[config.mk]
export PLATFORM = asap7
export DESIGN_NAME = scarv_soc_memif_arbiter
export DESIGN_NICKNAME = d
export VERILOG_FILES = /design/src/rtl/scarv_soc_pkg.sv /design/src/rtl/scarv_soc_memif_arb_fifo.sv /design/src/rtl/scarv_soc_memif_arbiter.sv
export SDC_FILE = /design/constraint.sdc
export NUM_CORES = 1
export LEC_CHECK = 0
export BUFFER_PORTS_ARGS = -buffer_cell BUFx4_ASAP7_75t_R
export CORE_MARGIN = 2.5
export CORE_UTILIZATION = 36
export CORNER = TC
export CTS_CLUSTER_SIZE = 16
export DETAILED_ROUTE_END_ITERATION = 7
export PLACE_DENSITY = 0.88
export RECOVER_POWER = 25
export SLEW_MARGIN = 20
export SYNTH_ARGS = -nofsm -noshare
export SYNTH_HDL_FRONTEND = slang
export SYNTH_SLANG_ARGS = --single-unit
[constraint.sdc]
# times in ps, capacitances in fF
create_clock -name f_clk -period 730 [get_ports f_clk]
set_clock_uncertainty 15 [all_clocks]
set_input_delay 36.5 -clock f_clk [delete_from_list [all_inputs] [get_ports f_clk]]
set_output_delay 36.5 -clock f_clk [all_outputs]
set_load 10 [all_outputs]
[src/rtl/scarv_soc_pkg.sv]
// Shared types and constants for the SCARV SoC memory-interface arbiter.
package scarv_soc_pkg;

   // Master identifier carried in the owner queue (0 = CPU, 1 = DMA/debug).
   typedef logic master_id_t;

   localparam master_id_t SOC_MASTER_CPU = 1'b0;
   localparam master_id_t SOC_MASTER_DMA = 1'b1;

   // Default number of granted requests that may await a response.
   localparam int SOC_MAX_OUTSTANDING = 2;

endpackage

[src/rtl/scarv_soc_memif_arb_fifo.sv]
// In-order owner-id FIFO: remembers which master issued each in-flight
// downstream transaction so responses can be routed back.
module scarv_soc_memif_arb_fifo
   import scarv_soc_pkg::*;
#(
   parameter int DEPTH = SOC_MAX_OUTSTANDING,
   parameter int PTR_W = 2
) (
   input  logic       clk_i,
   input  logic       rst_ni,
   input  logic       push_i,
   input  master_id_t push_id_i,
   input  logic       pop_i,
   output logic       full_o,
   output logic       empty_o,
   output master_id_t head_o
);

   localparam int CNT_W = $clog2(DEPTH + 1);
   localparam logic [PTR_W-1:0] LAST_PTR = PTR_W'(DEPTH - 1);
   localparam logic [CNT_W-1:0] FULL_CNT = CNT_W'(DEPTH);

   // Storage is sized to the pointer range so pointer indexing is exact;
   // only the first DEPTH entries are ever used.
   master_id_t       mem_q [2**PTR_W];
   logic [PTR_W-1:0] wr_ptr_q, wr_ptr_d;
   logic [PTR_W-1:0] rd_ptr_q, rd_ptr_d;
   logic [CNT_W-1:0] count_q, count_d;
   logic             push_ok, pop_ok;

   // Pointers wrap explicitly at DEPTH-1 so non-power-of-2 depths work.
   function automatic logic [PTR_W-1:0] ptr_inc(input logic [PTR_W-1:0] p);
      return (p == LAST_PTR) ? '0 : p + 1'b1;
   endfunction

   assign full_o  = (count_q == FULL_CNT);
   assign empty_o = (count_q == '0);
   assign head_o  = mem_q[rd_ptr_q];
   assign push_ok = push_i && !full_o;
   assign pop_ok  = pop_i && !empty_o;

   // Next-state for pointers and occupancy; simultaneous push/pop keeps count.
   always_comb begin
      wr_ptr_d = wr_ptr_q;
      rd_ptr_d = rd_ptr_q;
      count_d  = count_q;
      if (push_ok) wr_ptr_d = ptr_inc(wr_ptr_q);
      if (pop_ok)  rd_ptr_d = ptr_inc(rd_ptr_q);
      if (push_ok && !pop_ok)      count_d = count_q + 1'b1;
      else if (pop_ok && !push_ok) count_d = count_q - 1'b1;
   end

   // State registers and storage write.
   always_ff @(posedge clk_i or negedge rst_ni) begin
      if (!rst_ni) begin
         wr_ptr_q <= '0;
         rd_ptr_q <= '0;
         count_q  <= '0;
         for (int i = 0; i < 2**PTR_W; i++) mem_q[i] <= SOC_MASTER_CPU;
      end else begin
         wr_ptr_q <= wr_ptr_d;
         rd_ptr_q <= rd_ptr_d;
         count_q  <= count_d;
         if (push_ok) mem_q[wr_ptr_q] <= push_id_i;
      end
   end

endmodule

[src/rtl/scarv_soc_memif_arbiter.sv]
// Two-master round-robin arbiter onto the single peripheral memory port.
// Valid/ready: a request moves on a cycle with req && gnt, a response on a
// cycle with recv && ack; the requester holds req and payload until gnt.
module scarv_soc_memif_arbiter
   import scarv_soc_pkg::*;
#(
   parameter int MAX_OUTSTANDING = SOC_MAX_OUTSTANDING,
   parameter int ID_W            = 2
) (
   input  logic        f_clk,
   input  logic        g_resetn,
   input  logic [1:0]  m_req,
   output logic [1:0]  m_gnt,
   input  logic [1:0]  m_wen,
   input  logic [7:0]  m_strb,
   input  logic [63:0] m_addr,
   input  logic [63:0] m_wdata,
   output logic [1:0]  m_recv,
   input  logic [1:0]  m_ack,
   output logic [1:0]  m_error,
   output logic [63:0] m_rdata,
   output logic        s_req,
   input  logic        s_gnt,
   output logic        s_wen,
   output logic [3:0]  s_strb,
   output logic [31:0] s_addr,
   output logic [31:0] s_wdata,
   input  logic        s_recv,
   output logic        s_ack,
   input  logic        s_error,
   input  logic [31:0] s_rdata
);

   master_id_t sel;
   master_id_t sel_q, sel_d;
   master_id_t prio_q, prio_d;
   logic       lock_q, lock_d;
   logic       q_full, q_empty;
   master_id_t q_head;
   logic       req_xfer, rsp_valid, rsp_xfer;

   // Choose the master to forward; a stalled handshake keeps its master so
   // the downstream payload cannot change before s_gnt.
   always_comb begin
      sel = prio_q;
      if (lock_q) begin
         sel = sel_q;
      end else begin
         case (m_req)
            2'b01:   sel = SOC_MASTER_CPU;
            2'b10:   sel = SOC_MASTER_DMA;
            default: sel = prio_q;
         endcase
      end
   end

   // Request path: zero-latency mux from the selected master. Reset gates
   // the handshake outputs so they drop the instant g_resetn falls.
   always_comb begin
      s_req    = g_resetn && m_req[sel] && !q_full;
      req_xfer = s_req && s_gnt;
      m_gnt    = '0;
      m_gnt[sel] = req_xfer;
      s_wen    = m_wen[sel];
      s_strb   = sel ? m_strb[7:4]    : m_strb[3:0];
      s_addr   = sel ? m_addr[63:32]  : m_addr[31:0];
      s_wdata  = sel ? m_wdata[63:32] : m_wdata[31:0];
   end

   // Response path: route to the master at the head of the owner queue.
   always_comb begin
      rsp_valid = g_resetn && s_recv && !q_empty;
      s_ack     = g_resetn && !q_empty && m_ack[q_head];
      rsp_xfer  = rsp_valid && s_ack;
      m_recv    = '0;
      m_error   = '0;
      m_recv[q_head]  = rsp_valid;
      m_error[q_head] = s_error && !q_empty;
      m_rdata   = {s_rdata, s_rdata};
   end

   // Next-state for the priority pointer and the selection lock.
   always_comb begin
      prio_d = prio_q;
      if (req_xfer) prio_d = ~sel;
      lock_d = s_req && !s_gnt;
      sel_d  = sel;
   end

   // Arbitration state registers.
   always_ff @(posedge f_clk or negedge g_resetn) begin
      if (!g_resetn) begin
         prio_q <= SOC_MASTER_CPU;
         lock_q <= 1'b0;
         sel_q  <= SOC_MASTER_CPU;
      end else begin
         prio_q <= prio_d;
         lock_q <= lock_d;
         sel_q  <= sel_d;
      end
   end

   scarv_soc_memif_arb_fifo #(
      .DEPTH (MAX_OUTSTANDING),
      .PTR_W (ID_W)
   ) u_owner_fifo (
      .clk_i     (f_clk),
      .rst_ni    (g_resetn),
      .push_i    (req_xfer),
      .push_id_i (sel),
      .pop_i     (rsp_xfer),
      .full_o    (q_full),
      .empty_o   (q_empty),
      .head_o    (q_head)
   );

   // A response with nothing outstanding is a peripheral protocol error.
   spurious_rsp_a : assert property (@(posedge f_clk) disable iff (!g_resetn)
      !(s_recv && q_empty))
      else $warning("memif arbiter: response received with empty owner queue");

endmodule

== Word level (Yosys, flattened, before mapping) ==
Cells that the tools add are included.

* Output and inout port bits: 141
* Bits of input ports: 179
* Bits in registers: 13
* Logic and storage cells: 81

* Magnitude comparators: 7
* Muxes and demuxes: 25
* Equality and inequality tests: 5
* Reductions and logical operators: 24
* Add/sub/neg operators: 4
* Bitwise operators: 6

{| class="wikitable"
|+ Operators with widths
! cell !! number
|-
| 32-bit 2-to-1 mux || 2
|-
| 1-bit logical AND || 17
|-
| 1-bit 2-to-1 mux || 12
|-
| 2-bit 2-to-1 mux || 4
|-
| 2-bit by 1-bit adder with 2-bit output (second input constant) || 3
|-
| 2-bit AND || 3
|-
| 2-bit by 1-bit equality test with 1-bit output (second input constant) || 3
|-
| 3-bit greater-or-equal comparator (second input constant) || 2
|-
| 2-bit NOT with 3-bit output || 2
|-
| 1-bit logical NOT || 5
|-
| 4-bit bitwise mux || 1
|-
| 2-bit equality test (second input constant) || 2
|-
| 1-bit by 2-bit less-than comparator with 1-bit output (second input constant) || 2
|-
| 4-bit 2-to-1 mux || 1
|-
| 3-bit by 1-bit less-than comparator with 1-bit output (second input constant) || 1
|-
| 1-bit binary-select mux with 2-bit select || 1
|-
| 1-bit demux with 1-bit select || 2
|-
| 1-bit demux with 2-bit select || 1
|-
| 1-bit greater-or-equal comparator (second input constant) || 2
|-
| 2-bit logical NOT || 1
|-
| 1-bit case mux with 2 select lines || 1
|-
| 2-bit nonzero test || 1
|-
| 2-bit by 1-bit subtractor with 2-bit output (second input constant) || 1
|-
| 1-bit NOT || 1
|}

== Logic depth before layout (Yosys ltp) ==
Gate-level depths: netlist of the first run.

* Depth after elaboration: 13
* Depth in mapped cells: 7
* Mapped depth without buffers: 6

== Cells and area by module ==
A second synthesis of the first run with hierarchy kept.

* Cells, all modules: 323
* Area total of the unflattened synthesis: 34.248 µm²

{| class="wikitable"
|+ Modules (own cells, without submodules)
! module !! cells each !! area an instance (µm²) !! sequential area each (µm²) !! times used
|-
| scarv_soc_memif_arbiter || 267 || 26.375 || 1.137 || 1
|-
| scarv_soc_memif_arb_fifo || 56 || 7.873 || 3.791 || 1
|}

== Worst setup path after synthesis of the first run ==
OpenSTA, ideal clock, no wires.

* Path kind: flip-flop to output port
* From: register prio_q
* To: output s_wdata[10]
* Buffers on the path: 1
* Arrival time: 240.2 ps
* Stages on the path, launching flop included: 7
* Required time: 678.5 ps
* Setup slack: 438.3 ps
* Cell sequence: DFFASRHQNx1 -> MAJx2 -> AO21x1 -> INVx2 -> BUFx2 -> AND2x2 -> AO21x1

* Longest elaborated chain between the ends: 3

{| class="wikitable"
|+ RTL lines
! element !! RTL line !! text
|-
| from (decl) || scarv_soc_memif_arbiter.sv:36 || <nowiki>master_id_t prio_q, prio_d;</nowiki>
|-
| from (signal assigned) || scarv_soc_memif_arbiter.sv:97 || <nowiki>prio_q <= prio_d;</nowiki>
|-
| 1-bit case mux with 2 select lines || scarv_soc_memif_arbiter.sv:49 || <nowiki>case (m_req)</nowiki>
|-
| 1-bit 2-to-1 mux || scarv_soc_memif_arbiter.sv:46 || <nowiki>if (lock_q) begin</nowiki>
|-
| net sel || scarv_soc_memif_arbiter.sv:34 || <nowiki>master_id_t sel;</nowiki>
|-
| 32-bit 2-to-1 mux || scarv_soc_memif_arbiter.sv:67 || <nowiki>s_wdata = sel ? m_wdata[63:32] : m_wdata[31:0];</nowiki>
|-
| to (decl) || scarv_soc_memif_arbiter.sv:27 || <nowiki>output logic [31:0] s_wdata,</nowiki>
|}

The timed path passes the listed nets, and every way through them passes these cells.

== Worst setup path after layout of the first run ==
* From: register prio_q
* To: output s_wdata[17]

* Longest elaborated chain between the ends: 3

{| class="wikitable"
|+ RTL lines
! element !! RTL line
|-
| 1-bit case mux with 2 select lines || scarv_soc_memif_arbiter.sv:49
|-
| 1-bit 2-to-1 mux || scarv_soc_memif_arbiter.sv:46
|-
| 32-bit 2-to-1 mux || scarv_soc_memif_arbiter.sv:67
|}

Every way passes these cells.

==> qor_table.md, run 1 <==
| Item | Value | Unit |
|:---|:---|:---|
| Outcome | complete, no violations | - |
| Post-detailed-route DRC marker count | 0 | - |
| Yosys top cell area share | 22.5 | % |
| Seq cells post-synth | 13 | - |
| Series of cell instances along the critical path | MAJx2 > AO21x2 > BUFx3 > AO21x1 > BUFx4 | - |
| Clock latency at the later pin of the worst-skew pair | 41 | ps |
| Clk sink count | 13 | - |
| Maximum capacitance violations | 0 | - |
| Worst VDD drop | 2.07 | mV |
| Critical path class | reg -> out | - |
| Initial DRC Count | 98 | - |
| Number of cells in the design after placement | 519 | - |
| Worst setup SP type | flip-flop | - |
| Antenna violation net count after detailed routing | 0 | - |
| HPWL after detailed placement | 1320 | µm |
| Post-detailed-routing wire length | 1480 | µm |
| Reg-to-Reg Start | lock_q$_DFF_PN0_ | - |
| Gp weighted congestion | 0.562 | - |
| Setup repair after global routing missed its margin | no | - |
| DR vias | 3296 | - |
| Final hold viol count | 0 | - |
| Filler Cells Inserted | 398 | - |
| Die Y-Extent | 14.0 | µm |
| Die Outline Area | 196 | µm² |
| Leading post-synthesis cells by instance count | 79 x BUFx2, 75 x AND2x2, 73 x AO21x1 | - |
| Cell leakage power | 46.8 | nW |
| Dominant register cell in the synthesized netlist | DFFASRHQNx1 | - |
| Maximum clock insertion buffer count | 2 | - |
| Number of vias per cell | 6.25 | - |
| Io pins | 320 | - |
| Post-Route Utilization | 64.1 | % |
| Vias in the first global route | 3022 | - |
| Die Wd | 14.0 | µm |
| Number of core rows | 32 | - |
| Number of cells upsized or downsized after cts | 0 | - |
| Worst Reg2Reg Path Length in Cells | 6 | - |
| GRT Total Usage | 8.51 | % |
| Main area contributors after synthesis | AND2x2 22%, AO21x1 22%, BUFx2 20% | - |
| Maximum clock frequency | 2.50 | GHz |
| Reg2reg end | prio_q$_DFFE_PN0P_ | - |
| Number of detailed-routing iterations run before antenna repair | 4 | - |
| Count of mapped cells out of synthesis | 299 | - |
| Register-to-Register Setup Slack | 437 | ps |
| Final-stage net count | 643 | - |
| Minimum clock period after layout | 401 | ps |
| Tcrit/Tclk final | 54.9 | % |
| # H-tree levels | 1 | - |
| Num CTS Buffers | 3 | - |
| Final Instance Area | 49.6 | µm² |
| Average footprint of a synthesized cell | 0.0977 | µm² |
| Remaining Overflow, GRT | 0 | - |
| Power per Cell Area | 8200 | nW/µm² |
| Global-route wire length before repair | 2030 | µm |
| Leading area contributor after synthesis | AND2x2 | - |
| DP Area | 48.6 | µm² |
| Clock transition at the register clock pins on the worst setup and hold paths after CTS | 23 | ps |
| Netlist cell types | 26 | - |
| Required time at the worst-slack endpoint | 679 | ps |
| Max-slew violation count | 0 | - |
| Critical Path End Type | output pin | - |
| M3 wire length | 499 | µm |
| Post-place setup slack | 346 | ps |
| CTS tree | done | - |
| CP max stage delay | 69 | ps |
| M2 wire length | 395 | µm |
| Max-Slew Margin vs Limit | 34.4 | % |
| Cell Area, Synth | 29.2 | µm² |
| Wire length per cell after detailed routing | 2.81 | µm |
| Min-Delay Path Class | in -> async | - |
| Slew @ Worst Pin | 210 | ps |
| Placeable core area | 77.4 | µm² |
| Sequential element share of the synthesized area | 16.9 | % |
| Maximum fanout count along the critical path | 73 | - |
| Warnings from Yosys | 1 | - |
| Worst Setup Slack, final | 329 | ps |
| Final instance count without filler cells | 527 | - |
| Final setup violation count | 0 | - |
| Routed M4 length | 380 | µm |
| Diode count | 0 | - |
| Total Negative Setup Slacks | 0 | ps |
| Root Buffer | BUFx2 | - |
| Slowest cell on the critical path | DFFASRHQNx1 | - |
| Dominant cell by count in the synthesized netlist | BUFx2 | - |
| Number of buffer cells added on primary ports | 223 | - |
| Maximum number of pins on one net before global-route repair | 74 | - |
| Asr flop ratio synth | 100 | % |
| Worst hold slack after final layout | 20.2 | ps |
| Total chip power | 0.407 | mW |
| Synth-to-Final Area Change | 69.9 | % |
| Fraction of layout cells with a size suffix above 1 | 69.5 | % |
| Initial Utilization | 37.7 | % |
| CP arrival | 349 | ps |
-- cells by family (layout without fill, tap and decap cells) --
| kind of cell | after synthesis | count (layout) | synth area share (%) |
|---|---|---|---|
| adders and majority gates | 1 | 1 | 0.449 |
| DFF | 13 | 13 | 16.9 |
| other | 1 | 13 | 0.150 |
| AOI/OAI and AO/OA | 87 | 87 | 27.3 |
| buffers and inverters | 93 | 245 | 22.2 |
| xor gates and xnor gates | 4 | 4 | 2.25 |
| and+or+nand+nor | 100 | 100 | 30.8 |
-- layer usage --
metal | GRT usage, % | vias up | part of all wire [%]
M7 | 0 | - | 0
M6 | 0.965 | 0 | 1.1
M5 | 5.13 | 42 | 13
M4 | 10.8 | 172 | 26
M3 | 13.0 | 323 | 34
M2 | 13.7 | 1524 | 27
M1 | - | 1235 | -
-- registers in the layout, summed over array words and instances (netlist names) --
name,count
u_owner_fifo.rd_ptr_q,2
sel_q,1
u_owner_fifo.count_q,2
u_owner_fifo.wr_ptr_q,2
u_owner_fifo.mem_q,4
lock_q,1
prio_q,1
-- power by group --
part	leakage, nW	total, mW	switching (mW)	internal (mW)
clock network	0.273	0.0121	0.00653	0.00556
registers	2.21	0.0343	0.00659	0.0277
logic	44.3	0.361	0.218	0.143
total	46.8	0.407	0.231	0.176
-- worst max path at each step --
| stage | from | slack, ps | end | cells after the start |
|---|---|---|---|---|
| after floorplan | prio_q$_DFFE_PN0P_ | 438 | s_wdata[10] | 6 |
| after global placement | m_req[1] | 348 | s_addr[4] | 8 |
| after detailed placement | m_req[1] | 346 | s_addr[22] | 8 |
| after CTS | prio_q$_DFFE_PN0P_ | 301 | s_addr[22] | 6 |
| after global routing | lock_q$_DFF_PN0_ | 322 | s_addr[31] | 6 |
| final | prio_q$_DFFE_PN0P_ | 329 | s_wdata[17] | 5 |
-- repair_timing --
action | CTS | global route
hold buffers | 2 | 0
setup buffers | 0 | 0
endpoints found under the hold margin | 13 | 0
-- cell usage in the layout (no fill, tap or decap), types with 2 or more instances in the layout --
cell / instances
BUFx4: 223
AND2x2: 75
AO21x1: 72
DFFASRHQNx1: 13
TIEHIx1: 13
INVx1: 12
NOR2x1: 6
BUFx2: 6
NAND2x1: 5
OA211x2: 4
OA21x2: 4
OR5x1: 4
OAI21x1: 3
AND3x1: 3
XNOR2x2: 3
OR3x1: 2
AOI21x1: 2
BUFx16f: 2
-- worst max-delay path: cells and delay by family (launching register included) --
| kind | cells | cell delay, ps |
|---|---|---|
| buffers and inverters | 2 | 92 |
| AOI/OAI and AO/OA | 2 | 72 |
| adders and majority gates | 1 | 33 |
| DFF | 1 | 69 |
-- cell type report --
cell class / count / area, µm² / area share (%)
clock buffer: 4 / 0.292 / 0.588
inverter: 13 / 0.583 / 1.18
multi-input combinational: 192 / 17.8 / 35.8
sequential: 13 / 4.93 / 9.93
tap: 64 / 1.87 / 3.76
tie: 13 / 0.569 / 1.15
timing repair buffer: 228 / 23.6 / 47.6
Power figures use the tool's default switching activity.
==> run 2: changes to the inputs <==
--- a/config.mk
+++ b/config.mk
@@ -7,11 +7,11 @@
 export LEC_CHECK = 0
 export BUFFER_PORTS_ARGS = -buffer_cell BUFx4_ASAP7_75t_R
 export CORE_MARGIN = 2.5
-export CORE_UTILIZATION = 36
+export CORE_UTILIZATION = 34
 export CORNER = TC
 export CTS_CLUSTER_SIZE = 16
 export DETAILED_ROUTE_END_ITERATION = 7
-export PLACE_DENSITY = 0.88
+export PLACE_DENSITY = 0.84
 export RECOVER_POWER = 25
 export SLEW_MARGIN = 20
 export SYNTH_ARGS = -nofsm -noshare
==> constraint.sdc (replaced) <==
# times in ps, capacitances in fF
create_clock -name f_clk -period 400 [get_ports f_clk]
set_clock_uncertainty 15 [all_clocks]
set_input_delay 20 -clock f_clk [delete_from_list [all_inputs] [get_ports f_clk]]
set_output_delay 20 -clock f_clk [all_outputs]
set_load 10 [all_outputs]
==> qor_table.md, run 2 (synthesized netlist as in run 1, its figures left out) <==
| Item | Value | Unit | Delta |
|:---|:---|:---|:---|
| Maximum number of pins on one net before global-route repair | 74 | - | unchanged |
| Die Wd | 14.3 | µm | was 14.0 µm |
| Die Y-Extent | 14.3 | µm | was 14.0 µm |
| GRT Total Usage | 8.30 | % | was 8.51% |
| Post-detailed-route DRC marker count | 0 | - | unchanged |
| Series of cell instances along the critical path | MAJx2 > AO21x2 > BUFx3 > AO21x1 > BUFx4 | - | unchanged |
| Remaining Overflow, GRT | 0 | - | unchanged |
| # H-tree levels | 1 | - | unchanged |
| Outcome | complete, no violations | - | unchanged |
| Max-Slew Margin vs Limit | 36.0 | % | was 34.4% |
| Clk sink count | 13 | - | unchanged |
| Maximum fanout count along the critical path | 73 | - | unchanged |
| Worst hold slack after final layout | 3.83 | ps | was 20.2 ps |
| Switching pwr | 0.419 | mW | was 0.231 mW |
| Final setup violation count | 0 | - | unchanged |
| Number of detailed-routing iterations run before antenna repair | 4 | - | unchanged |
| Placeable core area | 81.8 | µm² | was 77.4 µm² |
| Maximum clock frequency | 2.62 | GHz |  |
| Worst Setup Slack, final | 18.6 | ps | was 329 ps |
| Vias in the first global route | 3148 | - | was 3022 |
| DR vias | 3244 | - | was 3296 |
| Clock transition at the register clock pins on the worst setup and hold paths after CTS | 24 | ps | was 23 ps |
| Synth-to-Final Area Change | 68.7 | % | was 69.9% |
| Slew @ Worst Pin | 205 | ps | was 210 ps |
| Routed M4 length | 350 | µm | was 380 µm |
| Final hold viol count | 0 | - | unchanged |
| Die Outline Area | 204 | µm² | was 196 µm² |
| Most common cell after layout, fill and taps aside | BUFx4 | - | unchanged |
| Final-stage net count | 643 | - | unchanged |
| Post-detailed-routing wire length | 1480 | µm | about the same |
| Worst VDD drop | 3.62 | mV | was 2.07 mV |
| Filler Cells Inserted | 441 | - | was 398 |
| Max FFs per register | 4 | - | unchanged |
| Crit-path leading delay family | buffers and inverters | - | unchanged |
| Count of buffer and inverter cells on the critical path | 2 | - | unchanged |
| Diode count | 0 | - | unchanged |
| Number of vias per cell | 6.13 | - | was 6.25 |
| M3 wire length | 522 | µm | was 499 µm |
| Total chip power | 0.732 | mW | was 0.407 mW |
| Required time at the worst-slack endpoint | 365 | ps | was 679 ps |
| Max-slew violation count | 0 | - | unchanged |
| Total Negative Setup Slacks | 0 | ps | unchanged |
| Critical Path End Type | output pin | - | unchanged |
| Maximum clock insertion buffer count | 2 | - | unchanged |
| Gp weighted congestion | 0.532 | - | was 0.562 |
| Num CTS Buffers | 3 | - | unchanged |
| Global-route wire length before repair | 2070 | µm | was 2030 µm |
| M2 wire length | 381 | µm | was 395 µm |
| CP arrival | 346 | ps | was 349 ps |
| Io pins | 320 | - | unchanged |
| Post-place setup slack | 70.9 | ps | was 346 ps |
| Slowest cell on the critical path | DFFASRHQNx1 | - | unchanged |
| Antenna violation net count after detailed routing | 0 | - | unchanged |
| CP max stage delay | 68 | ps | was 69 ps |
| Tcrit/Tclk final | 95.3 | % |  |
| Number of core rows | 33 | - | was 32 |
| Wire length per cell after detailed routing | 2.80 | µm | was 2.81 µm |
| Top register by number of flip-flops | u_owner_fifo.mem_q | - | unchanged |
| CTS tree | done | - | unchanged |
| Combinational share of power | 88.4 | % | was 88.6% |
| Sequential Power Share | 8.6 | % | was 8.4% |
| Internal power contribution | 0.313 | mW | was 0.176 mW |
| Maximum capacitance violations | 0 | - | unchanged |
| Critical path class | reg -> out | - | unchanged |
| Minimum clock period after layout | 381 | ps |  |
| Clock network power share | 3.0 | % | about the same |
| Fraction of layout cells with a size suffix above 1 | 69.5 | % | unchanged |
| Clock latency at the later pin of the worst-skew pair | 41 | ps | about the same |
| Initial Utilization | 35.7 | % | was 37.7% |
| Post-Route Utilization | 60.2 | % | was 64.1% |
| Switching portion of total power | 57.3 | % | was 56.8% |
| Root Buffer | BUFx2 | - | unchanged |
| Power per Cell Area | 14900 | nW/µm² | was 8200 nW/µm² |
| Initial DRC Count | 73 | - | was 98 |
| Cell leakage power | 46.1 | nW | was 46.8 nW |
| Setup repair after global routing missed its margin | no | - | unchanged |
| Number of buffer cells added on primary ports | 223 | - | unchanged |
| HPWL after detailed placement | 1350 | µm | was 1320 µm |
| Leading cell types in the layout, fill and taps excluded | 223 x BUFx4, 75 x AND2x2, 72 x AO21x1 | - | unchanged |
| Min-Delay Path Class | in -> async | - | unchanged |
| Worst setup SP type | flip-flop | - | unchanged |
==> run 2: cell count changes in the layout (fill, tap and decap cells not counted) <==
cell,delta
BUFx6f,+1
BUFx16f,-2
BUFx3,+1
==> run 2: worst min-delay path, cell delays in order <==
cell	delay [ps]
BUFx2	13
BUFx4	24
BUFx2	37
==> run 2: layer usage <==
layer  vias to the layer above  part of all wire, %  GRT usage [%]
M7                           -                    0              0
M6                           2                 0.88          0.792
M5                          34                   14           6.33
M4                         180                   24           10.2
M3                         307                   35           12.9
M2                        1486                   26           12.3
M1                        1235                    -              -
==> run 2: power groups by stage <==
stage                     Clock, mW  Combinational (mW)  Sequential [mW]
after detailed placement          0               0.652           0.0636
final                        0.0221               0.647           0.0626
after global placement            0               0.649           0.0630
after floorplan                   0               0.519           0.0618
after CTS                    0.0221               0.653           0.0626
after global routing         0.0235               0.668           0.0636
==> run 2: repair_timing <==
item / in CTS / in global routing
setup buffers: 0 / 0
gates resized for setup: 0 / 0
endpoints found under the hold margin: 13 / 0
hold buffers: 2 / 0
==> run 2: cell type report <==
type	count	area, µm²	area share (%)
Tap cell	66	1.92	3.91
Multi-Input combinational cell	192	17.8	36.0
Sequential cell	13	4.93	10.0
Timing Repair Buffer	228	23.2	47.1
Inverter	13	0.583	1.18
Tie cell	13	0.569	1.15
Clock buffer	4	0.292	0.592
==> run 2: path summary, 6_finish.rpt <==
path                                                        to  cells past startpoint               start  slack (ps)
setup / recovery                                    s_addr[31]                      5  prio_q$_DFFE_PN0P_          19
setup reg to reg                            prio_q$_DFFE_PN0P_                      5  prio_q$_DFFE_PN0P_         109
hold reg to reg                             prio_q$_DFFE_PN0P_                      1  prio_q$_DFFE_PN0P_          44
hold / removal               u_owner_fifo.mem_q[3]$_DFFE_PN0P_                      3            g_resetn           4
min in group f_clk         u_owner_fifo.count_q[1]$_DFFE_PN0P_                      3               s_gnt           6
max in group asynchronous  u_owner_fifo.count_q[0]$_DFFE_PN0P_                      3            g_resetn         345
==> run 2: stage by stage <==
stage / cells / area [µm²]
CTS: 529 / 49.3
detailed placement: 523 / 48.8
global route: 529 / 49.3
global placement: 523 / 48.8
floorplan: 311 / 29.7
finish: 529 / 49.3
==> run 3: changes to the inputs <==
--- a/config.mk
+++ b/config.mk
@@ -5,10 +5,12 @@
 export SDC_FILE = /design/constraint.sdc
 export NUM_CORES = 1
 export LEC_CHECK = 0
+export ABC_AREA = 1
 export BUFFER_PORTS_ARGS = -buffer_cell BUFx4_ASAP7_75t_R
 export CORE_MARGIN = 2.5
-export CORE_UTILIZATION = 34
+export CORE_UTILIZATION = 35
 export CORNER = TC
+export CTS_BUF_LIST = BUFx16f_ASAP7_75t_R
 export CTS_CLUSTER_SIZE = 16
 export DETAILED_ROUTE_END_ITERATION = 7
 export PLACE_DENSITY = 0.84
==> constraint.sdc (replaced) <==
# times in ps, capacitances in fF
create_clock -name f_clk -period 420 [get_ports f_clk]
set_clock_uncertainty 15 [all_clocks]
set_input_delay 21 -clock f_clk [delete_from_list [all_inputs] [get_ports f_clk]]
set_output_delay 21 -clock f_clk [all_outputs]
set_load 10 [all_outputs]
==> qor_table.md, run 3 <==
| Item | Value | Unit | Delta |
|:---|:---|:---|:---|
| Worst VDD drop | 4.83 | mV | was 3.62 mV |
| Number of buffer cells added on primary ports | 223 | - | unchanged |
| Antenna violation net count after detailed routing | 0 | - | unchanged |
| Leading post-synthesis cells by instance count | 79 x BUFx2, 75 x AO21x1, 74 x AND2x2 | - | was 79 x BUFx2, 75 x AND2x2, 73 x AO21x1 |
| CP arrival | 338 | ps | was 346 ps |
| Die Y-Extent | 14.4 | µm | was 14.3 µm |
| Initial DRC Count | 58 | - | was 73 |
| Diode count | 0 | - | unchanged |
| Slew @ Worst Pin | 141 | ps | was 205 ps |
| Final-stage net count | 661 | - | was 643 |
| Placeable core area | 85.8 | µm² | was 81.8 µm² |
| Gp weighted congestion | 0.563 | - | was 0.532 |
| Outcome | complete, no violations | - | unchanged |
| Routed M4 length | 398 | µm | was 350 µm |
| Clock latency at the later pin of the worst-skew pair | 35 | ps | was 41 ps |
| Maximum fanout count along the critical path | 58 | - | was 73 |
| Critical path class | reg -> out | - | unchanged |
| Sequential element share of the synthesized area | 15.9 | % | was 16.9% |
| Required time at the worst-slack endpoint | 384 | ps | was 365 ps |
| Yosys top cell area share | 21.1 | % | was 22.5% |
| Maximum clock insertion buffer count | 2 | - | unchanged |
| Die Wd | 14.4 | µm | was 14.3 µm |
| Worst setup SP type | flip-flop | - | unchanged |
| Worst hold slack after final layout | 6.62 | ps | was 3.83 ps |
| Maximum number of pins on one net before global-route repair | 72 | - | was 74 |
| Seq cells post-synth | 13 | - | unchanged |
| Initial Utilization | 36.2 | % | was 35.7% |
| Clock transition at the register clock pins on the worst setup and hold paths after CTS | 8 | ps | was 24 ps |
| Setup repair after global routing missed its margin | no | - | unchanged |
| Netlist cell types | 23 | - | was 26 |
| Asr flop ratio synth | 100 | % | unchanged |
| Final setup violation count | 0 | - | unchanged |
| Post CTS Setup Buffer Count | 0 | - | unchanged |
| Maximum clock frequency | 2.67 | GHz |  |
| Number of core rows | 34 | - | was 33 |
| Clk sink count | 13 | - | unchanged |
| Number of cells in the design after placement | 543 | - | was 523 |
| Warnings from Yosys | 1 | - | unchanged |
| CTS tree | done | - | unchanged |
| Remaining Overflow, GRT | 0 | - | unchanged |
| Io pins | 320 | - | unchanged |
| Top register by number of flip-flops | u_owner_fifo.mem_q | - | unchanged |
| Number of vias per cell | 6.03 | - | was 6.13 |
| Post-detailed-route DRC marker count | 0 | - | unchanged |
| Max-Slew Margin vs Limit | 55.9 | % | was 36.0% |
| Leading cell types in the layout, fill and taps excluded | 223 x BUFx4, 75 x AO21x1, 74 x AND2x2 | - | was 223 x BUFx4, 75 x AND2x2, 72 x AO21x1 |
| Leading area contributor after synthesis | AO21x1 | - | was AND2x2 |
| Power per Cell Area | 16100 | nW/µm² | was 14900 nW/µm² |
| Number of detailed-routing iterations run before antenna repair | 3 | - | was 4 |
| Num CTS Buffers | 3 | - | unchanged |
| Synth-to-Final Area Change | 66.6 | % | was 68.7% |
| M2 wire length | 377 | µm | was 381 µm |
| Wire length per cell after detailed routing | 2.81 | µm | was 2.80 µm |
| Fraction of layout cells with a size suffix above 1 | 66.5 | % | was 69.5% |
| Global-route wire length before repair | 2140 | µm | was 2070 µm |
| Main area contributors after synthesis | AO21x1 21%, AND2x2 21%, BUFx2 19% | - | was AND2x2 22%, AO21x1 22%, BUFx2 20% |
| Count of mapped cells out of synthesis | 318 | - | was 299 |
| Most common cell after layout, fill and taps aside | BUFx4 | - | unchanged |
| Max-slew violation count | 0 | - | unchanged |
| Minimum clock period after layout | 374 | ps |  |
| Maximum capacitance violations | 0 | - | unchanged |
| Total Negative Setup Slacks | 0 | ps | unchanged |
| Post-detailed-routing wire length | 1540 | µm | was 1480 µm |
| Critical Path End Type | output pin | - | unchanged |
| Average footprint of a synthesized cell | 0.0977 | µm² | about the same |
| GRT Total Usage | 8.50 | % | was 8.30% |
| Min-Delay Path Class | in -> reg | - | was in -> async |
| Cell leakage power | 48.9 | nW | was 46.1 nW |
| Dominant register cell in the synthesized netlist | DFFASRHQNx1 | - | unchanged |
| Dominant cell by count in the synthesized netlist | BUFx2 | - | unchanged |
| Final instance count without filler cells | 549 | - | was 529 |
| Vias in the first global route | 3133 | - | was 3148 |
| Final hold viol count | 0 | - | unchanged |
| Register-to-Register Setup Slack | 117 | ps | was 109 ps |
| Cell Area, Synth | 31.1 | µm² | was 29.2 µm² |
| DR vias | 3308 | - | was 3244 |
| HPWL after detailed placement | 1400 | µm | was 1350 µm |
| Die Outline Area | 208 | µm² | was 204 µm² |
| Max FFs per register | 4 | - | unchanged |
| Root Buffer | BUFx16f | - | was BUFx2 |
| M3 wire length | 518 | µm | was 522 µm |
| # H-tree levels | 1 | - | unchanged |
| Tcrit/Tclk final | 89.1 | % |  |
## run 3: cell count changes after synthesis, sizes merged, moves of 3 or more
cell | previous run | this run
AOI21 | 2 | 8
INV | 13 | 20
NOR2 | 6 | 17
OA21 | 4 | 1
OAI21 | 3 | 7
OR4 | 1 | 4
OR5 | 4 | 0
XNOR2 | 4 | 0
XOR2 | 0 | 5
## run 3: power breakdown
part	internal (mW)	total (mW)	switching (mW)
Clock	0.0497	0.0657	0.0160
Sequential	0.0557	0.0752	0.0195
Combinational	0.263	0.690	0.427
## run 3: area by class of cell
| cell class | count | area, µm² |
|---|---|---|
| Fill cell | 489 | 34.0 |
| Timing Repair Buffer | 228 | 23.2 |
| Multi-Input combinational cell | 203 | 19.1 |
| Sequential cell | 13 | 4.93 |
| Tap cell | 68 | 1.98 |
| Clock buffer | 3 | 0.962 |
| Inverter | 20 | 0.948 |
| Tie cell | 13 | 0.569 |
| Clock inverter | 1 | 0.0437 |
## run 3: final timing paths
kind / start / cells past startpoint / end
max in group asynchronous: g_resetn / 3 / u_owner_fifo.count_q[0]$_DFFE_PN0P_
min reg2reg: prio_q$_DFFE_PN0P_ / 1 / prio_q$_DFFE_PN0P_
min: s_gnt / 3 / lock_q$_DFF_PN0_
max reg2reg: u_owner_fifo.rd_ptr_q[0]$_DFFE_PN0P_ / 9 / u_owner_fifo.count_q[1]$_DFFE_PN0P_
min in group asynchronous: g_resetn / 3 / u_owner_fifo.wr_ptr_q[1]$_DFFE_PN0P_
max: prio_q$_DFFE_PN0P_ / 6 / s_wdata[2]
## run 3: critical path, stage by stage (launching register included)
cell         delay, ps
DFFASRHQNx1         72
OAI21x1             23
AOI21x1             25
BUFx3               59
AND2x2              44
AO21x1              23
BUFx4               37
## run 3: kinds of logic after synthesis
group,after synthesis,share of synthesized area (%)
compound gates,93,27.8
xor+xnor,5,2.63
buf+inv,101,22.5
flops,13,15.9
other cells,1,0.141
simple gates,105,31.0
## run 3: repair_timing
action / CTS / global route
resized for setup: 0 / 0
endpoints found under the hold margin: 13 / 0
hold buffers: 2 / 0
## run 3: routing by layer
layer  GRT usage, %  share of wire [%]
M2             12.4                 24
M3             12.9                 34
M4             11.0                 26
M6             1.01                1.3
M7                0                  0
M5             6.41                 15
## run 3: stage by stage
| step | utilization [%] | area (µm²) | power, mW | worst slack [ps] |
|---|---|---|---|---|
| 2_1_floorplan | - | 31.6 | 0.631 | 94.8 |
| 3_3_place_gp | 59.0 | 50.6 | 0.767 | 94.9 |
| 3_5_place_dp | 59.0 | 50.6 | 0.772 | 94.1 |
| 4_1_cts | 60.3 | 51.7 | 0.838 | 54.3 |
| 5_1_grt | 60.3 | 51.7 | 0.858 | 38.7 |
| 6_report | 60.3 | 51.7 | 0.831 | 46.0 |
